### config.mk
export PLATFORM = ihp-sg13g2
export DESIGN_NAME = display_scan_driver_flat
export DESIGN_NICKNAME = d
export VERILOG_FILES = /design/src/rtl/display_pkg.sv /design/src/rtl/display_scan_driver_if.sv /design/src/rtl/bcd_to_7seg.sv /design/src/rtl/display_scan_driver.sv /design/src/flat_wrapper.sv
export SDC_FILE = /design/constraint.sdc
export NUM_CORES = 1
export LEC_CHECK = 0
export BUFFER_PORTS_ARGS = -buffer_cell sg13g2_buf_2
export CORE_ASPECT_RATIO = 1.4
export CORE_MARGIN = 35
export CORE_UTILIZATION = 30
export CTS_CLUSTER_DIAMETER = 30
export DETAILED_ROUTE_END_ITERATION = 6
export SKIP_CTS_REPAIR_TIMING = 1
export SYNTH_ARGS = -nofsm -noshare
export SYNTH_HDL_FRONTEND = slang
export SYNTH_SLANG_ARGS = --single-unit
### constraint.sdc
create_clock -name clk -period 3.1 [get_ports clk]
set_clock_uncertainty 0.15 [all_clocks]
set_input_delay 0.31 -clock clk [delete_from_list [all_inputs] [get_ports clk]]
set_output_delay 0.31 -clock clk [all_outputs]
set_load 0.05 [all_outputs]
### src/rtl/display_pkg.sv
// rtl/display_pkg.sv - shared types and 7-segment encodings for the display scan driver
// Segment bit order is {g,f,e,d,c,b,a}, active-high before any output inversion.
package display_pkg;

  typedef logic [6:0] seg_t;
  typedef logic [3:0] bcd_t;

  typedef enum logic {
    ST_BLANK = 1'b0,
    ST_SHOW  = 1'b1
  } slot_state_t;

  localparam seg_t SEG_0    = 7'b0111111;
  localparam seg_t SEG_1    = 7'b0000110;
  localparam seg_t SEG_2    = 7'b1011011;
  localparam seg_t SEG_3    = 7'b1001111;
  localparam seg_t SEG_4    = 7'b1100110;
  localparam seg_t SEG_5    = 7'b1101101;
  localparam seg_t SEG_6    = 7'b1111101;
  localparam seg_t SEG_7    = 7'b0000111;
  localparam seg_t SEG_8    = 7'b1111111;
  localparam seg_t SEG_9    = 7'b1101111;
  localparam seg_t SEG_DASH = 7'b1000000;
  localparam seg_t SEG_OFF  = 7'b0000000;

endpackage

### src/rtl/display_scan_driver_if.sv
// rtl/display_scan_driver_if.sv - digit input and display output bundle for display_scan_driver
// master = digit producer / observer, slave = the scan driver itself.
interface display_scan_driver_if #(
  parameter int NUM_DIGITS = 3
);

  logic [4*NUM_DIGITS-1:0] bcd_in;
  logic                    bcd_load;
  logic [6:0]              seg;
  logic                    dp;
  logic [NUM_DIGITS-1:0]   anode;
  logic                    frame_done;

  modport master (
    output bcd_in, bcd_load,
    input  seg, dp, anode, frame_done
  );

  modport slave (
    input  bcd_in, bcd_load,
    output seg, dp, anode, frame_done
  );

endinterface

### src/rtl/bcd_to_7seg.sv
// rtl/bcd_to_7seg.sv - combinational BCD to 7-segment decoder
// Non-decimal codes 10-15 render as a dash so corrupt counter values are visible.
module bcd_to_7seg
  import display_pkg::*;
(
  input  bcd_t i_bcd,
  output seg_t o_seg
);

  always_comb begin
    case (i_bcd)
      4'd0:    o_seg = SEG_0;
      4'd1:    o_seg = SEG_1;
      4'd2:    o_seg = SEG_2;
      4'd3:    o_seg = SEG_3;
      4'd4:    o_seg = SEG_4;
      4'd5:    o_seg = SEG_5;
      4'd6:    o_seg = SEG_6;
      4'd7:    o_seg = SEG_7;
      4'd8:    o_seg = SEG_8;
      4'd9:    o_seg = SEG_9;
      default: o_seg = SEG_DASH;
    endcase
  end

endmodule

### src/rtl/display_scan_driver.sv
// rtl/display_scan_driver.sv - double-buffered, round-robin multiplexed 7-segment scan driver
// Optional feature macro: LEADING_ZERO_BLANK_EN (blank leading zero digits above digit 0).
module display_scan_driver
  import display_pkg::*;
#(
  parameter int NUM_DIGITS     = 3,
  parameter int PRESCALE       = 50000,
  parameter int BLANK_CYCLES   = 64,
  parameter int SEG_ACTIVE_LOW = 1,
  parameter int AN_ACTIVE_LOW  = 1
) (
  input logic                  clk,
  input logic                  reset,
  display_scan_driver_if.slave bus
);

  localparam int PW = (PRESCALE > 1) ? $clog2(PRESCALE) : 1;
  localparam int IW = (NUM_DIGITS > 1) ? $clog2(NUM_DIGITS) : 1;
  localparam int DW = 4 * NUM_DIGITS;

  localparam logic [PW-1:0]         PRESC_LAST = PW'(PRESCALE - 1);
  localparam logic [PW-1:0]         BLANK_END  = PW'(BLANK_CYCLES);
  localparam logic [IW-1:0]         IDX_LAST   = IW'(NUM_DIGITS - 1);
  localparam slot_state_t           ST_RESET   = (BLANK_CYCLES > 0) ? ST_BLANK : ST_SHOW;
  localparam seg_t                  SEG_INV    = (SEG_ACTIVE_LOW != 0) ? 7'h7f : 7'h00;
  localparam logic [NUM_DIGITS-1:0] AN_INV     = (AN_ACTIVE_LOW != 0) ? '1 : '0;
  localparam logic                  DP_OFF     = (SEG_ACTIVE_LOW != 0);

  logic [PW-1:0]         r_presc;
  logic [IW-1:0]         r_idx;
  logic [DW-1:0]         r_shadow;
  logic [DW-1:0]         r_active;
  logic                  r_pending;
  slot_state_t           r_state;
  seg_t                  r_seg;
  logic                  r_dp;
  logic [NUM_DIGITS-1:0] r_anode;
  logic                  r_frame_done;

  logic                  w_tick;
  logic                  w_frame_end;
  logic [PW-1:0]         w_presc_next;
  slot_state_t           w_state_next;
  bcd_t                  w_cur_digit;
  seg_t                  w_dec;
  seg_t                  w_seg_next;
  logic [NUM_DIGITS-1:0] w_anode_next;

  always_comb begin
    w_tick       = (r_presc == PRESC_LAST);
    w_frame_end  = w_tick && (r_idx == IDX_LAST);
    w_presc_next = w_tick ? '0 : r_presc + 1'b1;
  end

  always_ff @(posedge clk) begin
    if (reset) begin
      r_presc <= '0;
      r_idx   <= '0;
    end else begin
      r_presc <= w_presc_next;
      if (w_tick) r_idx <= (r_idx == IDX_LAST) ? '0 : r_idx + 1'b1;
    end
  end

  // Active only changes at a frame boundary; a load landing on that cycle bypasses the shadow.
  always_ff @(posedge clk) begin
    if (reset) begin
      r_shadow  <= '0;
      r_active  <= '0;
      r_pending <= 1'b0;
    end else begin
      if (bus.bcd_load) r_shadow <= bus.bcd_in;
      if (w_frame_end) begin
        r_pending <= 1'b0;
        if (bus.bcd_load)   r_active <= bus.bcd_in;
        else if (r_pending) r_active <= r_shadow;
      end else if (bus.bcd_load) begin
        r_pending <= 1'b1;
      end
    end
  end

  always_comb begin
    w_cur_digit = '0;
    for (int i = 0; i < NUM_DIGITS; i++) begin
      if (r_idx == IW'(i)) w_cur_digit = r_active[4*i +: 4];
    end
  end

  bcd_to_7seg u_dec (
    .i_bcd (w_cur_digit),
    .o_seg (w_dec)
  );

`ifdef LEADING_ZERO_BLANK_EN
  logic w_upper_zero;

  always_comb begin
    w_upper_zero = 1'b1;
    for (int i = 0; i < NUM_DIGITS; i++) begin
      if ((IW'(i) >= r_idx) && (r_active[4*i +: 4] != 4'd0)) w_upper_zero = 1'b0;
    end
  end
`endif

  always_ff @(posedge clk) begin
    if (reset) r_state <= ST_RESET;
    else       r_state <= w_state_next;
  end

  // State tracks the prescaler value it will hold next, so BLANK covers exactly the slot head.
  always_comb begin
    w_state_next = (w_presc_next < BLANK_END) ? ST_BLANK : ST_SHOW;
  end

  always_comb begin
    w_anode_next = '0;
    w_seg_next   = SEG_OFF;
    if (r_state == ST_SHOW) begin
      w_anode_next = NUM_DIGITS'(1) << r_idx;
`ifdef LEADING_ZERO_BLANK_EN
      w_seg_next = ((r_idx != '0) && w_upper_zero) ? SEG_OFF : w_dec;
`else
      w_seg_next = w_dec;
`endif
    end
  end

  always_ff @(posedge clk) begin
    if (reset) begin
      r_anode      <= AN_INV;
      r_seg        <= SEG_INV;
      r_dp         <= DP_OFF;
      r_frame_done <= 1'b0;
    end else begin
      r_anode      <= w_anode_next ^ AN_INV;
      r_seg        <= w_seg_next ^ SEG_INV;
      r_dp         <= DP_OFF;
      r_frame_done <= w_frame_end;
    end
  end

  assign bus.anode      = r_anode;
  assign bus.seg        = r_seg;
  assign bus.dp         = r_dp;
  assign bus.frame_done = r_frame_done;

endmodule

### src/flat_wrapper.sv
// flat-port wrapper written by rule: the top's interface ports become plain ports
module display_scan_driver_flat import display_pkg::*;
#(
  parameter int NUM_DIGITS     = 3,
  parameter int PRESCALE       = 50000,
  parameter int BLANK_CYCLES   = 64,
  parameter int SEG_ACTIVE_LOW = 1,
  parameter int AN_ACTIVE_LOW  = 1
)
  (clk, reset, bus_bcd_in, bus_bcd_load, bus_seg, bus_dp, bus_anode, bus_frame_done);
  display_scan_driver_if #(.NUM_DIGITS(NUM_DIGITS)) bus_i ();
  input logic clk;
  input logic reset;
  input wire logic [$bits(bus_i.bcd_in)-1:0] bus_bcd_in;
  input wire logic [$bits(bus_i.bcd_load)-1:0] bus_bcd_load;
  output wire logic [$bits(bus_i.seg)-1:0] bus_seg;
  output wire logic [$bits(bus_i.dp)-1:0] bus_dp;
  output wire logic [$bits(bus_i.anode)-1:0] bus_anode;
  output wire logic [$bits(bus_i.frame_done)-1:0] bus_frame_done;
  assign bus_i.bcd_in = bus_bcd_in;
  assign bus_i.bcd_load = bus_bcd_load;
  assign bus_seg = bus_i.seg;
  assign bus_dp = bus_i.dp;
  assign bus_anode = bus_i.anode;
  assign bus_frame_done = bus_i.frame_done;
  display_scan_driver #(.NUM_DIGITS(NUM_DIGITS), .PRESCALE(PRESCALE), .BLANK_CYCLES(BLANK_CYCLES), .SEG_ACTIVE_LOW(SEG_ACTIVE_LOW), .AN_ACTIVE_LOW(AN_ACTIVE_LOW)) u_core (.clk(clk), .reset(reset), .bus(bus_i));
endmodule
; Yosys cells after proc, flatten, opt, wreduce, memory -nomap -nowiden
; Memories as Yosys holds them, arrays and structs flattened.
; Cells that the tools add are included.
[classes]
n_shift = 1
n_bitwise = 2
eq_ne = 3
div = 0
reduce_logical = 5
order_cmp = 1
muxes = 10
n_mul = 0
addsub = 2
[ops]
columns = cell, n
row1 = two-way mux 12 bit, 2
row2 = "adder 16 x 1 -> 16 bit, second input constant", 1
row3 = "== test 16 bit, second input constant", 1
row4 = "< comparator 16 x 7 -> 1 bit, second input constant", 1
row5 = two-way mux 16 bit, 1
row6 = two-way mux 4 bit, 3
row7 = two-way mux 7 bit, 1
row8 = NOT 7 bit, 1
row9 = two-way mux 3 bit, 1
row10 = NOT 3 bit, 1
row11 = "<< shifter 1 x 2 -> 3 bit, first input constant", 1
row12 = "adder 2 x 1 -> 2 bit, second input constant", 1
row13 = "== test 2 x 1 -> 1 bit, second input constant", 1
row14 = "== test 2 bit, second input constant", 1
row15 = zero test 2 bit, 1
row16 = two-way mux 2 bit, 1
row17 = AND reduction 2 bit, 1
row18 = nonzero test 2 bit, 1
row19 = OR reduction 2 bit, 1
row20 = logical AND 1 bit, 1
row21 = two-way mux 1 bit, 1
[word_totals]
latch_bits = 0
rom_bits = 112
memories = 1
ram_bits = 0
register_bits = 55
word_cells = 34
[mem_list]
columns = memory, depth, width, read_ports, rd_clocked_by_memory_dff, wr, line
row1 = (no name shown), 16, 7, 1, 0, 0, bcd_to_7seg.sv:11  ; case (i_bcd)

; Longest topological paths before layout
; Gate-level depths: netlist (run 1).
; An unclocked memory read counts as a cell.
[logic_depth]
word_depth = 7
depth_mapped = 7

; Cells and area by module
; A second synthesis (run 1) with hierarchy kept.
[hier_totals]
cells_unflattened = 262
hier_area_um2 = 4797.2
[modules_own_cells]
columns = module, cells_each, seq_area_each_um2, area_per_inst_um2, n_inst
row1 = display_scan_driver, 240, 2694.4, 4534.2, 1
row2 = bcd_to_7seg, 22, 0.0, 263.1, 1

; Worst setup path after synthesis (run 1)
; Ideal clock, no wire load.
[synth_timing]
path_type = register to register
start = register u_core.r_idx[0]
end = register u_core.r_seg[0], in the netlist u_core.bus.seg[0]
slack_ns = 1.898
t_required_ns = 2.825
arrival_ns = 0.927
path_buffers = 2
setup_ns = 0.125
path_stages_with_launch = 8
synth_period_minus_slack_ns = 1.202
cell_sequence = dfrbpq_1 buf_4 mux2_1 a22oi_1 buf_2 and2_1 a22oi_1 nand2b_1
[synth_between]
elab_chain_cells = 7
word_cells_on_any_way = 9
classes_between = 2 x eq/ne / 4 x mux / 1 x bitwise / 1 x reduce/logical / 1 x memory
[synth_lines]
columns = element, line
row1 = "start, declared", display_scan_driver.sv:30  ; logic [IW-1:0] r_idx;
row2 = "start signal, assigned", display_scan_driver.sv:61  ; if (w_tick) r_idx <= (r_idx == IDX_LAST) ? '0 : r_idx + 1'b1;
row3 = zero test 2 bit, display_scan_driver.sv:86  ; if (r_idx == IW'(i)) w_cur_digit = r_active[4*i +: 4];
row4 = two-way mux 4 bit (2 in a row), display_scan_driver.sv:86
row5 = two-way mux 4 bit (*), display_scan_driver.sv:86
row6 = memory read (16 x 7 bit) (*), n/a
row7 = two-way mux 7 bit (*), display_scan_driver.sv:119  ; if (r_state == ST_SHOW) begin
row8 = NOT 7 bit (no source line) (*), n/a
row9 = "end signal, assigned", display_scan_driver.sv:137  ; r_seg <= w_seg_next ^ SEG_INV;
row10 = "end, declared", display_scan_driver.sv:35  ; seg_t r_seg;
; Mark *: on every way between the ends. The rest lies on a longest branch, timed or not.
; A chain may end at the register's enable or synchronous reset.

; Worst setup path after layout (run 1)
[layout_timing]
start = register u_core.r_idx[0]
end = register u_core.r_seg[3], in the netlist u_core.bus.seg[3]
; The elaborated chain is that of the path after synthesis.

==> run_results.csv, run 1 <==
group,metric,value,unit
grt,antenna_found_initial,0,
timing,tns,0,ns
worst_setup_path,path_max_fanout,8,
worst_setup_path,critPathSlowestCell,"dfrbpq_1",
drt,drt-initial-drc-count,59,
power,power.ir.vdd_worst,3.15,mV
floorplanning,tap_cells,0,
floorplanning,io_pins,27,
drt,via_count,1835,
clock_tree,cts_num_sinks,55,
placed_design,port_buffers,25,
timing,layout_min_cycle_time,1.52,ns
floorplanning,core,15200,um^2
drt,drc,0,
timing,rsz0062_at_grt,"false",
cells_and_area,nets,361,
floorplanning,die_h,219,um
power,power_density,248,nW/um^2
clock_tree,cts_tree,"built",
worst_setup_path,critPathCaptureType,"flop",
drt,drt_pass1_iterations,4,
worst_setup_path,reg2reg_from,"u_core.r_idx[0]$_SDFFE_PP0P_",
yosys,synth_ff_type,"dfrbpq_1",
floorplanning,initial_core_util,31.3,%
cells_and_area,syn_to_final_growth,16.7,%
drt,final_antenna_net_count,0,
outcome,status,"completed",
cells_and_area,antenna-diode-count,0,
min_path,worstHoldPathCells,2,
yosys,syn_inst,255,
floorplanning,row_count,38,
worst_setup_path,r2r_cells,7,
grt,grt_max_degree,9,
grt,gr-usage-all-layers,2.81,%
floorplanning,die_area,38700,um^2
worst_setup_path,critPathArrivalTime,1.42,ns
timing,drv_fanout,0,
clock_tree,clockBufferDepth,2,
grt,grt_pass1_vias,1916,
yosys,yosysMostFrequentCell,"dfrbpq_1",
yosys,synth_area_leaders,"dfrbpq_1, mux2_1, nand2_1",
timing,slew_viol_final,0,
yosys,synth_area_leader_cell,"dfrbpq_1",
worst_setup_path,r2r_slack,1.58,ns
timing,max_freq,658,MHz
yosys,synth_area_per_cell,18.7,um^2
placed_design,place.gp.congestion,0.464,
power,p_leak,624,nW
timing,relSlewSlack,88.8,%
timing,hold_ws,0.157,ns
grt,grt-ovfl-total,0,
timing,setup_viol,0,
grt,grt_pass1_wl,12000,um
run,drv_cap,0,
clock_tree,clk_latency,0.17,ns
clock_tree,htreeDepth,3,
worst_setup_path,worstReg2RegEnd,"u_core.bus.seg[3]$_SDFF_PP1_",
clock_tree,cts_inserted_buffers,9,
min_path,min_path_type,"reg2reg",
yosys,ys_warn_count,1,
floorplanning,die_w,177,um
drt,routed_via_density,5.32,
drt,wirelength_metal2,4750,um
timing,hold_viol,0,
timing,worstMarginPinSlew,0.280,ns
drt,metal3_length,2850,um
yosys,synth-seq-area-share,56.5,%
drt,dr_wl_metal4,94,um
worst_setup_path,worst-setup-path-type,"reg2reg",
yosys,synth-seq-cells,55,
cells_and_area,drive_above_1_share,11.3,%
worst_setup_path,cp.required,3.00,ns
yosys,synth_common_cells,"dfrbpq_1, nand2_1, nor2_1",
yosys,synth.cell_area,4770,um^2
placed_design,dp_hpwl,6130,um
placed_design,dp_slack,1.60,ns
timing,setup_ws,1.58,ns
yosys,yosys.cell_types.count,32,
worst_setup_path,crit_chain,"buf_1, mux2_1, a22oi_1, buf_1, and2_1, a21oi_1, o21ai_1",
timing,min_period_over_period,49.0,%
drt,wl,7690,um
drt,wire_per_inst,22.3,um
worst_setup_path,cpMostUsedCell,"buf_1",
min_path,min_from,"u_core.r_active[6]$_SDFFE_PP0P_",
min_path,min_to,"u_core.r_active[6]$_SDFFE_PP0P_",
yosys,yosys.area.top_type_share,56.5,%
clock_tree,clk_pin_slew,0.03,ns
worst_setup_path,slowest_delay,0.24,ns
worst_setup_path,cp-start-kind,"flop",
clock_tree,cts_root_buffer,"buf_8",
layout make-up:
cell class	instances	area, um^2
fill	976	9670
timing repair buffer	38	321
inverter	4	21.8
multi-input combinational	182	1900
tie	56	406
clock inverter	1	5.44
sequential	55	2690
clock buffer	9	212
metrics by stage:
stage	instance area (um^2)	utilization, %	instances	power [mW]
6_report	5560	36.5	345	1.38
5_1_grt	5560	36.5	345	1.42
4_1_cts	5560	36.5	345	1.39
3_5_place_dp	5350	35.1	335	1.01
3_3_place_gp	5350	35.1	335	1.01
2_1_floorplan	5170	-	310	0.998
layout by cell type, fill, tap and decap left out, types with 4 or more instances in the layout:
cell type,instances
a21oi_1,19
a22oi_1,4
and2_1,15
buf_1,13
buf_2,25
buf_8,9
dfrbpq_1,55
inv_1,5
mux2_1,17
nand2_1,27
nand2b_1,15
nand3_1,8
nand4_1,4
nor2_1,22
nor2b_1,4
o21ai_1,10
tiehi,56
xnor2_1,8
xor2_1,7
layer usage:
| metal | GRT usage, % | vias up | share of wire [%] |
|---|---|---|---|
| Metal5 | 0 | - | 0 |
| Metal4 | 0 | 0 | 1.2 |
| Metal3 | 3.68 | 12 | 37 |
| Metal2 | 8.01 | 792 | 62 |
| Metal1 | - | 1031 | - |
registers in the layout, summed over array words and instances (netlist names):
register and flops:
u_core.r_active 12, u_core.r_state 1, u_core.bus.anode 3, u_core.r_idx 2, u_core.r_presc 16, u_core.r_pending 1, u_core.bus.frame_done 1, u_core.r_shadow 12
u_core.bus.seg 7
logic make-up (layout without fill, tap and decap cells):
logic type      Yosys count  after routing  synth area share, %
other cells               1             56                0.152
xor+xnor                 15             15                 4.57
mux                      17             17                 6.47
simple gates            113            113                 21.3
buf+inv                  17             52                 3.43
flops                    55             55                 56.5
compound gates           37             37                 7.53
worst max path at each step:
stage | from | endpoint | slack (ns) | cells past startpoint
2_1_floorplan | u_core.r_idx[0]$_SDFFE_PP0P_ | u_core.bus.seg[0]$_SDFF_PP1_ | 1.90 | 7
3_3_place_gp | u_core.r_idx[0]$_SDFFE_PP0P_ | u_core.bus.seg[0]$_SDFF_PP1_ | 1.64 | 7
3_5_place_dp | u_core.r_idx[0]$_SDFFE_PP0P_ | u_core.bus.seg[3]$_SDFF_PP1_ | 1.60 | 7
4_1_cts | u_core.r_idx[0]$_SDFFE_PP0P_ | u_core.bus.seg[3]$_SDFF_PP1_ | 1.59 | 7
5_1_grt | u_core.r_idx[0]$_SDFFE_PP0P_ | u_core.bus.seg[3]$_SDFF_PP1_ | 1.48 | 7
6_report | u_core.r_idx[0]$_SDFFE_PP0P_ | u_core.bus.seg[3]$_SDFF_PP1_ | 1.58 | 7
power breakdown:
part	total, mW	internal, mW	switching (mW)
clock network	0.378	0.215	0.162
logic	0.0437	0.0183	0.0254
registers	0.960	0.956	0.00417
total	1.38	1.19	0.192
critical path: cells and delay by family (launching register included):
kind | cells | cell delay [ns]
compound gates | 3 | 0.30
buf+inv | 2 | 0.35
flops | 1 | 0.24
mux | 1 | 0.19
simple gates | 1 | 0.16
Power figures use the tool's default switching activity.
==> run 2: changes to the inputs <==
==> constraint.sdc (replaced) <==
create_clock -name clk -period 1.3 [get_ports clk]
set_clock_uncertainty 0.15 [all_clocks]
set_input_delay 0.13 -clock clk [delete_from_list [all_inputs] [get_ports clk]]
set_output_delay 0.13 -clock clk [all_outputs]
set_load 0.05 [all_outputs]
==> run 2 against run 1 <==
  * Largest cell class unchanged
  * Die area unchanged
  * Clock power up 140%
  * Critical path depth unchanged
  * Worst setup slack worse by 1.6 ns
  * Register-to-register slack worse by 1.6 ns
  * Critical path type unchanged
  * Sequential share of layout area down 3.8 points
  * Fmax up 18%
  * Utilization up 3.2 points
  * Combinational power rose to 2.8 times the previous value
  * Largest power group unchanged
  * Final area up 8.7%
  * Non-clock buffer count up 46
  * Global-route usage up 0.11 points
==> run_results.csv, run 2 (synthesis gave the netlist of run 1 again) <==
group,metric,value,unit
clock_tree,cts_tree,"built",
grt,use_metal3,3.62,%
clock_tree,cts_inserted_buffers,9,
grt,gr-usage-all-layers,2.92,%
floorplanning,io_pins,27,
clock_tree,clk_pin_slew,0.03,ns
grt,grt.busiest_layer,"Metal2",
timing,tns,0,ns
clock_tree,cts_num_sinks,55,
floorplanning,die_w,177,um
cells_and_area,antenna-diode-count,0,
worst_setup_path,worst-path-buf-inv,2,
cells_and_area,nets,407,
clock_tree,cts_root_buffer,"buf_8",
worst_setup_path,worst-setup-path-type,"reg2reg",
grt,grt-ovfl-total,0,
outcome,status,"completed",
cells_and_area,syn_to_final_growth,26.9,%
floorplanning,die_h,219,um
drt,drc,0,
drt,wirelength_metal2,5210,um
power,power,3.30,mW
cells_and_area,drive_above_1_share,18.4,%
cells_and_area,final_common_cell,"tiehi",
power,power.ir.vdd_worst,5.39,mV
floorplanning,tap_cells,0,
run,drv_cap,0,
min_path,worstHoldPathCells,3,
drt,dr_wl_metal4,202,um
timing,hold_viol,0,
timing,drv_fanout,0,
worst_setup_path,r2r_cells,7,
grt,grt_pass1_vias,1950,
drt,drt_pass1_iterations,4,
worst_setup_path,critPathSlowestCell,"nor4_2",
floorplanning,row_count,38,
grt,grt_pass1_wl,12600,um
floorplanning,die_area,38700,um^2
worst_setup_path,cp.depth,7,
grt,antenna_found_initial,0,
drt,routed_via_density,5.17,
floorplanning,core,15200,um^2
worst_setup_path,cp-start-kind,"flop",
power,power_density,546,nW/um^2
placed_design,place.gp.congestion,0.464,
timing,setup_viol,0,
clock_tree,htreeDepth,3,
timing,max_freq,777,MHz
clock_tree,clockBufferDepth,2,
worst_setup_path,crit_chain,"buf_2, nand4_1, buf_2, nor4_2, or3_1, o21ai_1, a21oi_1",
drt,wire_per_inst,21.3,um
cells_and_area,fin_util,39.7,%
grt,use_metal4,0.0564,%
drt,metal3_length,2920,um
cells_and_area,regMostFlops,"u_core.r_presc",
power,p_leak,594,nW
worst_setup_path,critPathArrivalTime,1.18,ns
timing,min_period_over_period,99.0,%
worst_setup_path,path_max_fanout,6,
grt,metal2_usage,8.51,%
drt,wl,8340,um
timing,relSlewSlack,89.9,%
drt,via_count,2020,
timing,worstMarginPinSlew,0.253,ns
cells_and_area,largest_reg_flops,16,
floorplanning,initial_core_util,31.3,%
placed_design,dp_hpwl,6290,um
drt,drt-initial-drc-count,75,
timing,layout_min_cycle_time,1.29,ns
worst_setup_path,slowest_delay,0.22,ns
worst_setup_path,cp_top_family,"simple AND/OR/NAND/NOR gates",
cells_and_area,top_regs,"u_core.r_presc: 16 flops, u_core.r_active: 12 flops, u_core.r_shadow: 12 flops",
worst_setup_path,cpMostUsedCell,"buf_2",
timing,rsz0062_at_grt,"true",
timing,slew_viol_final,0,
cells_and_area,final_cell_mix,"tiehi, dfrbpq_1, buf_2",
min_path,min_path_type,"in2reg",
worst_setup_path,cp.required,1.19,ns
clock_tree,clk_latency,0.18,ns
drt,final_antenna_net_count,0,
worst_setup_path,critPathCaptureType,"flop",
grt,grt_max_degree,9,
placed_design,port_buffers,25,
[run 2: per-stage QoR]
step	cells	area (um^2)	setup slack, ns	hold slack (ns)
final	391	6050	0.0127	0.0879
after global routing	391	6050	-0.0509	0.0803
after CTS	370	5760	-0.0774	-0.0175
after detailed placement	360	5540	-0.0695	0.143
after global placement	360	5540	-0.0343	0.144
after floorplan	310	5170	0.0975	0.126
[run 2: metal layers]
| metal | up-vias | share of wire (%) |
|---|---|---|
| Metal3 | 30 | 35 |
| Metal2 | 859 | 63 |
| Metal5 | - | 0 |
| Metal1 | 1131 | - |
| Metal4 | 0 | 2.4 |
[run 2: layout make-up]
class | count | area, um^2
multi-input combinational | 182 | 1940
sequential | 55 | 2700
clock inverter | 1 | 5.44
fill | 991 | 9190
tie | 56 | 406
timing repair buffer | 84 | 758
inverter | 4 | 21.8
clock buffer | 9 | 212
[run 2: tightest hold or removal path, cell delays in order]
cell,delay (ns)
buf_2,0.06
mux2_1,0.12
and2_1,0.08
[run 2: final timing paths]
kind	slack [ns]	from	to
setup / recovery	0.01	u_core.r_presc[6]$_SDFF_PP0_	u_core.r_state$_SDFF_PP0_
hold / removal	0.09	bus_bcd_in[8]	u_core.r_shadow[8]$_SDFFE_PP0P_
setup reg to reg	0.01	u_core.r_presc[6]$_SDFF_PP0_	u_core.r_state$_SDFF_PP0_
hold reg to reg	0.15	u_core.r_active[1]$_SDFFE_PP0P_	u_core.r_active[1]$_SDFFE_PP0P_
[run 2: power breakdown]
part / switching [mW] / internal [mW] / total [mW]
logic: 0.0668 / 0.0547 / 0.122
clock network: 0.383 / 0.512 / 0.895
registers: 0.00588 / 2.28 / 2.29
==> run 3: changes to the inputs <==
--- a/config.mk
+++ b/config.mk
@@ -14,4 +14,5 @@
 export SKIP_CTS_REPAIR_TIMING = 1
 export SYNTH_ARGS = -nofsm -noshare
 export SYNTH_HDL_FRONTEND = slang
+export SYNTH_HIERARCHICAL = 1
 export SYNTH_SLANG_ARGS = --single-unit
==> run 3 against run 2 <==
  * The run now ends with setup timing unresolved
  * Combinational power down 19%
  * Fmax down 3.7%
  * Worst setup slack worse by 0.049 ns
  * Wire length down 3.9%
  * Final area up 1.4%
  * Non-clock buffer count up 5
  * Die area up 0.42%
  * Via count up 1.8%
  * Synthesized cell count up 2.7%
  * Clock power about the same
  * First-iteration DRC count up 47%
  * Power down 0.72%
  * Highest routed layer unchanged
==> run_results.csv, run 3 <==
group,metric,value,unit
outcome,status,"finished with violations",
yosys,yosysMostFrequentCell,"dfrbpq_1",
timing,min_period_over_period,103,%
clock_tree,cts_num_sinks,55,
yosys,synth_common_cells,"dfrbpq_1, nand2_1, a21oi_1",
drt,drt-initial-drc-count,110,
min_path,worstHoldPathCells,3,
power,power.ir.vdd_worst,6.21,mV
timing,layout_min_cycle_time,1.34,ns
timing,worstMarginPinSlew,0.246,ns
run,drv_cap,0,
cells_and_area,nets,418,
floorplanning,die_w,177,um
worst_setup_path,path_max_fanout,8,
yosys,synth-seq-cells,55,
worst_setup_path,reg2reg_from,"u_core/r_presc[11]$_SDFF_PP0_",
worst_setup_path,worstReg2RegEnd,"u_core/r_active[8]$_SDFFE_PP0P_",
min_path,min_from,"bus_bcd_in[6]",
drt,routed_via_density,5.12,
drt,dr_wl_metal4,312,um
min_path,min_path_type,"in2reg",
floorplanning,initial_core_util,31.3,%
yosys,synth_area_leader_cell,"dfrbpq_1",
clock_tree,htreeDepth,3,
clock_tree,cts_root_buffer,"buf_8",
power,power_density,535,nW/um^2
clock_tree,cts_inserted_buffers,9,
drt,drc,0,
worst_setup_path,r2r_slack,-0.04,ns
timing,hold_ws,0.00332,ns
worst_setup_path,critPathCaptureType,"flop",
worst_setup_path,slowest_delay,0.25,ns
floorplanning,io_pins,27,
outcome,violations,"setup timing",
yosys,yosys.area.top_type_share,56.2,%
min_path,min_to,"u_core/r_shadow[6]$_SDFFE_PP0P_",
placed_design,place.gp.congestion,0.475,
drt,metal3_length,2980,um
clock_tree,clk_pin_slew,0.03,ns
floorplanning,die_area,38800,um^2
yosys,synth_area_leaders,"dfrbpq_1, mux2_1, nand2_1",
cells_and_area,num-fill-cells,977,
cells_and_area,largest_reg_flops,16,
cells_and_area,syn_to_final_growth,27.8,%
yosys,syn_inst,262,
cells_and_area,final_common_cell,"tiehi",
worst_setup_path,cp.required,1.21,ns
placed_design,post_dp_cell_area,5640,um^2
floorplanning,row_count,38,
timing,drv_fanout,0,
yosys,synth-seq-area-share,56.2,%
timing,rsz0062_at_grt,"true",
power,p_leak,596,nW
placed_design,port_buffers,25,
clock_tree,clk_latency,0.18,ns
timing,max_freq,748,MHz
grt,grt_pass1_wl,12400,um
timing,slew_viol_final,0,
clock_tree,clockBufferDepth,2,
drt,wl,8010,um
floorplanning,core,15300,um^2
placed_design,dp_hpwl,6190,um
grt,gr-usage-all-layers,2.87,%
worst_setup_path,crit_chain,"or4_1, nor4_2, nand4_1, buf_4, mux2_1",
grt,grt_max_degree,9,
grt,grt_pass1_vias,2037,
drt,drt_pass1_iterations,4,
worst_setup_path,cp_top_family,"simple AND/OR/NAND/NOR gates",
drt,wirelength_metal2,4720,um
yosys,synth.cell_area,4800,um^2
drt,final_antenna_net_count,0,
cells_and_area,antenna-diode-count,0,
timing,setup_ws,-0.0361,ns
drt,wire_per_inst,19.9,um
yosys,synth_ff_type,"dfrbpq_1",
floorplanning,die_h,220,um
floorplanning,tap_cells,0,
worst_setup_path,cp-start-kind,"flop",
worst_setup_path,critPathSlowestCell,"or4_1",
cells_and_area,regMostFlops,"u_core/r_presc",
worst_setup_path,worst-path-buf-inv,1,
cells_and_area,drive_above_1_share,18.7,%
cells_and_area,fin_area,6130,um^2
clock_tree,cts_tree,"built",
cells_and_area,top_regs,"u_core/r_presc: 16 flops, u_core/r_active: 12 flops, u_core/r_shadow: 12 flops",
yosys,ys_warn_count,5,
timing,setup_viol,13,
drt,via_count,2057,
grt,grt-ovfl-total,0,
worst_setup_path,critPathArrivalTime,1.25,ns
yosys,synth_area_per_cell,18.3,um^2
timing,relSlewSlack,90.2,%
grt,antenna_found_initial,0,
worst_setup_path,worst-setup-path-type,"reg2reg",
worst_setup_path,r2r_cells,5,
cells_and_area,final_cell_mix,"tiehi, dfrbpq_1, buf_1",
timing,hold_viol,0,
yosys,yosys.cell_types.count,33,
[run 3: changes by cell type in the layout (fill, tap and decap cells not counted), moves of 3 or more]
| cell | previous run | this run |
|---|---|---|
| and2_1 | 14 | 2 |
| nand2_2 | 3 | 0 |
| nor3_1 | 2 | 9 |
| nor2b_1 | 3 | 18 |
| nand2_1 | 25 | 33 |
| nor2_1 | 21 | 15 |
| mux2_1 | 17 | 14 |
| o21ai_1 | 10 | 7 |
| buf_1 | 37 | 43 |
| a22oi_1 | 4 | 1 |
[run 3: layout make-up]
cell class / instances / area (um^2) / area share, %
Clock buffer: 9 / 212 / 3.46
Clock inverter: 1 / 5.44 / 0.0888
Inverter: 2 / 10.9 / 0.178
Multi-Input combinational cell: 190 / 2010 / 32.8
Sequential cell: 55 / 2710 / 44.1
Tie cell: 56 / 406 / 6.63
Timing Repair Buffer: 89 / 778 / 12.7
[run 3: metal layers]
layer	vias up	share of wire (%)	GRT usage [%]
Metal1	1153	-	-
Metal2	867	59	8.02
Metal3	37	37	3.88
Metal4	0	3.9	0
Metal5	-	0	0
[run 3: how the worst max path moves through the flow]
stage	endpoint	from	cells past startpoint
2_1_floorplan	u_core/r_active[10]$_SDFFE_PP0P_	u_core/r_presc[11]$_SDFF_PP0_	5
3_3_place_gp	u_core/bus.seg[5]$_SDFF_PP1_	u_core/r_idx[1]$_SDFFE_PP0P_	8
3_5_place_dp	u_core/bus.seg[5]$_SDFF_PP1_	u_core/r_idx[1]$_SDFFE_PP0P_	9
4_1_cts	u_core/bus.seg[0]$_SDFF_PP1_	u_core/r_idx[1]$_SDFFE_PP0P_	7
5_1_grt	u_core/bus.seg[0]$_SDFF_PP1_	u_core/r_idx[1]$_SDFFE_PP0P_	8
6_report	u_core/r_active[8]$_SDFFE_PP0P_	u_core/r_presc[11]$_SDFF_PP0_	5
[run 3: power breakdown]
| part | switching, mW | internal [mW] |
|---|---|---|
| combinational | 0.0612 | 0.0371 |
| clock | 0.384 | 0.511 |
| sequential | 0.00605 | 2.28 |
[run 3: worst register-to-register path, stage delays in order, from the launching register on]
cell and delay (ns):
dfrbpq_1 0.18, or4_1 0.25, nor4_2 0.14, nand4_1 0.20, buf_4 0.16, mux2_1 0.14
[run 3: cells by family (layout without fill, tap and decap cells)]
group / count (synthesis) / after routing / synth area share (%)
XOR/XNOR: 15 / 15 / 4.54
AND/OR/NAND/NOR: 125 / 125 / 23.1
AO/OA/AOI/OAI: 35 / 35 / 7.11
other: 1 / 56 / 0.151
multiplexers: 15 / 15 / 5.71
buffers and inverters: 16 / 101 / 3.18
flip-flops: 55 / 55 / 56.2
[run 3: metrics by stage]
stage	util, %	TNS (ns)	power, mW	std cells	setup WS [ns]
floorplan	-	0	2.36	317	0.00356
global placement	36.8	-0.361	2.39	373	-0.0457
detailed placement	36.8	-0.741	2.40	373	-0.0642
CTS	38.3	-0.938	3.31	383	-0.0726
global route	40.0	-1.60	3.39	402	-0.0944
finish	40.0	-0.327	3.28	402	-0.0361
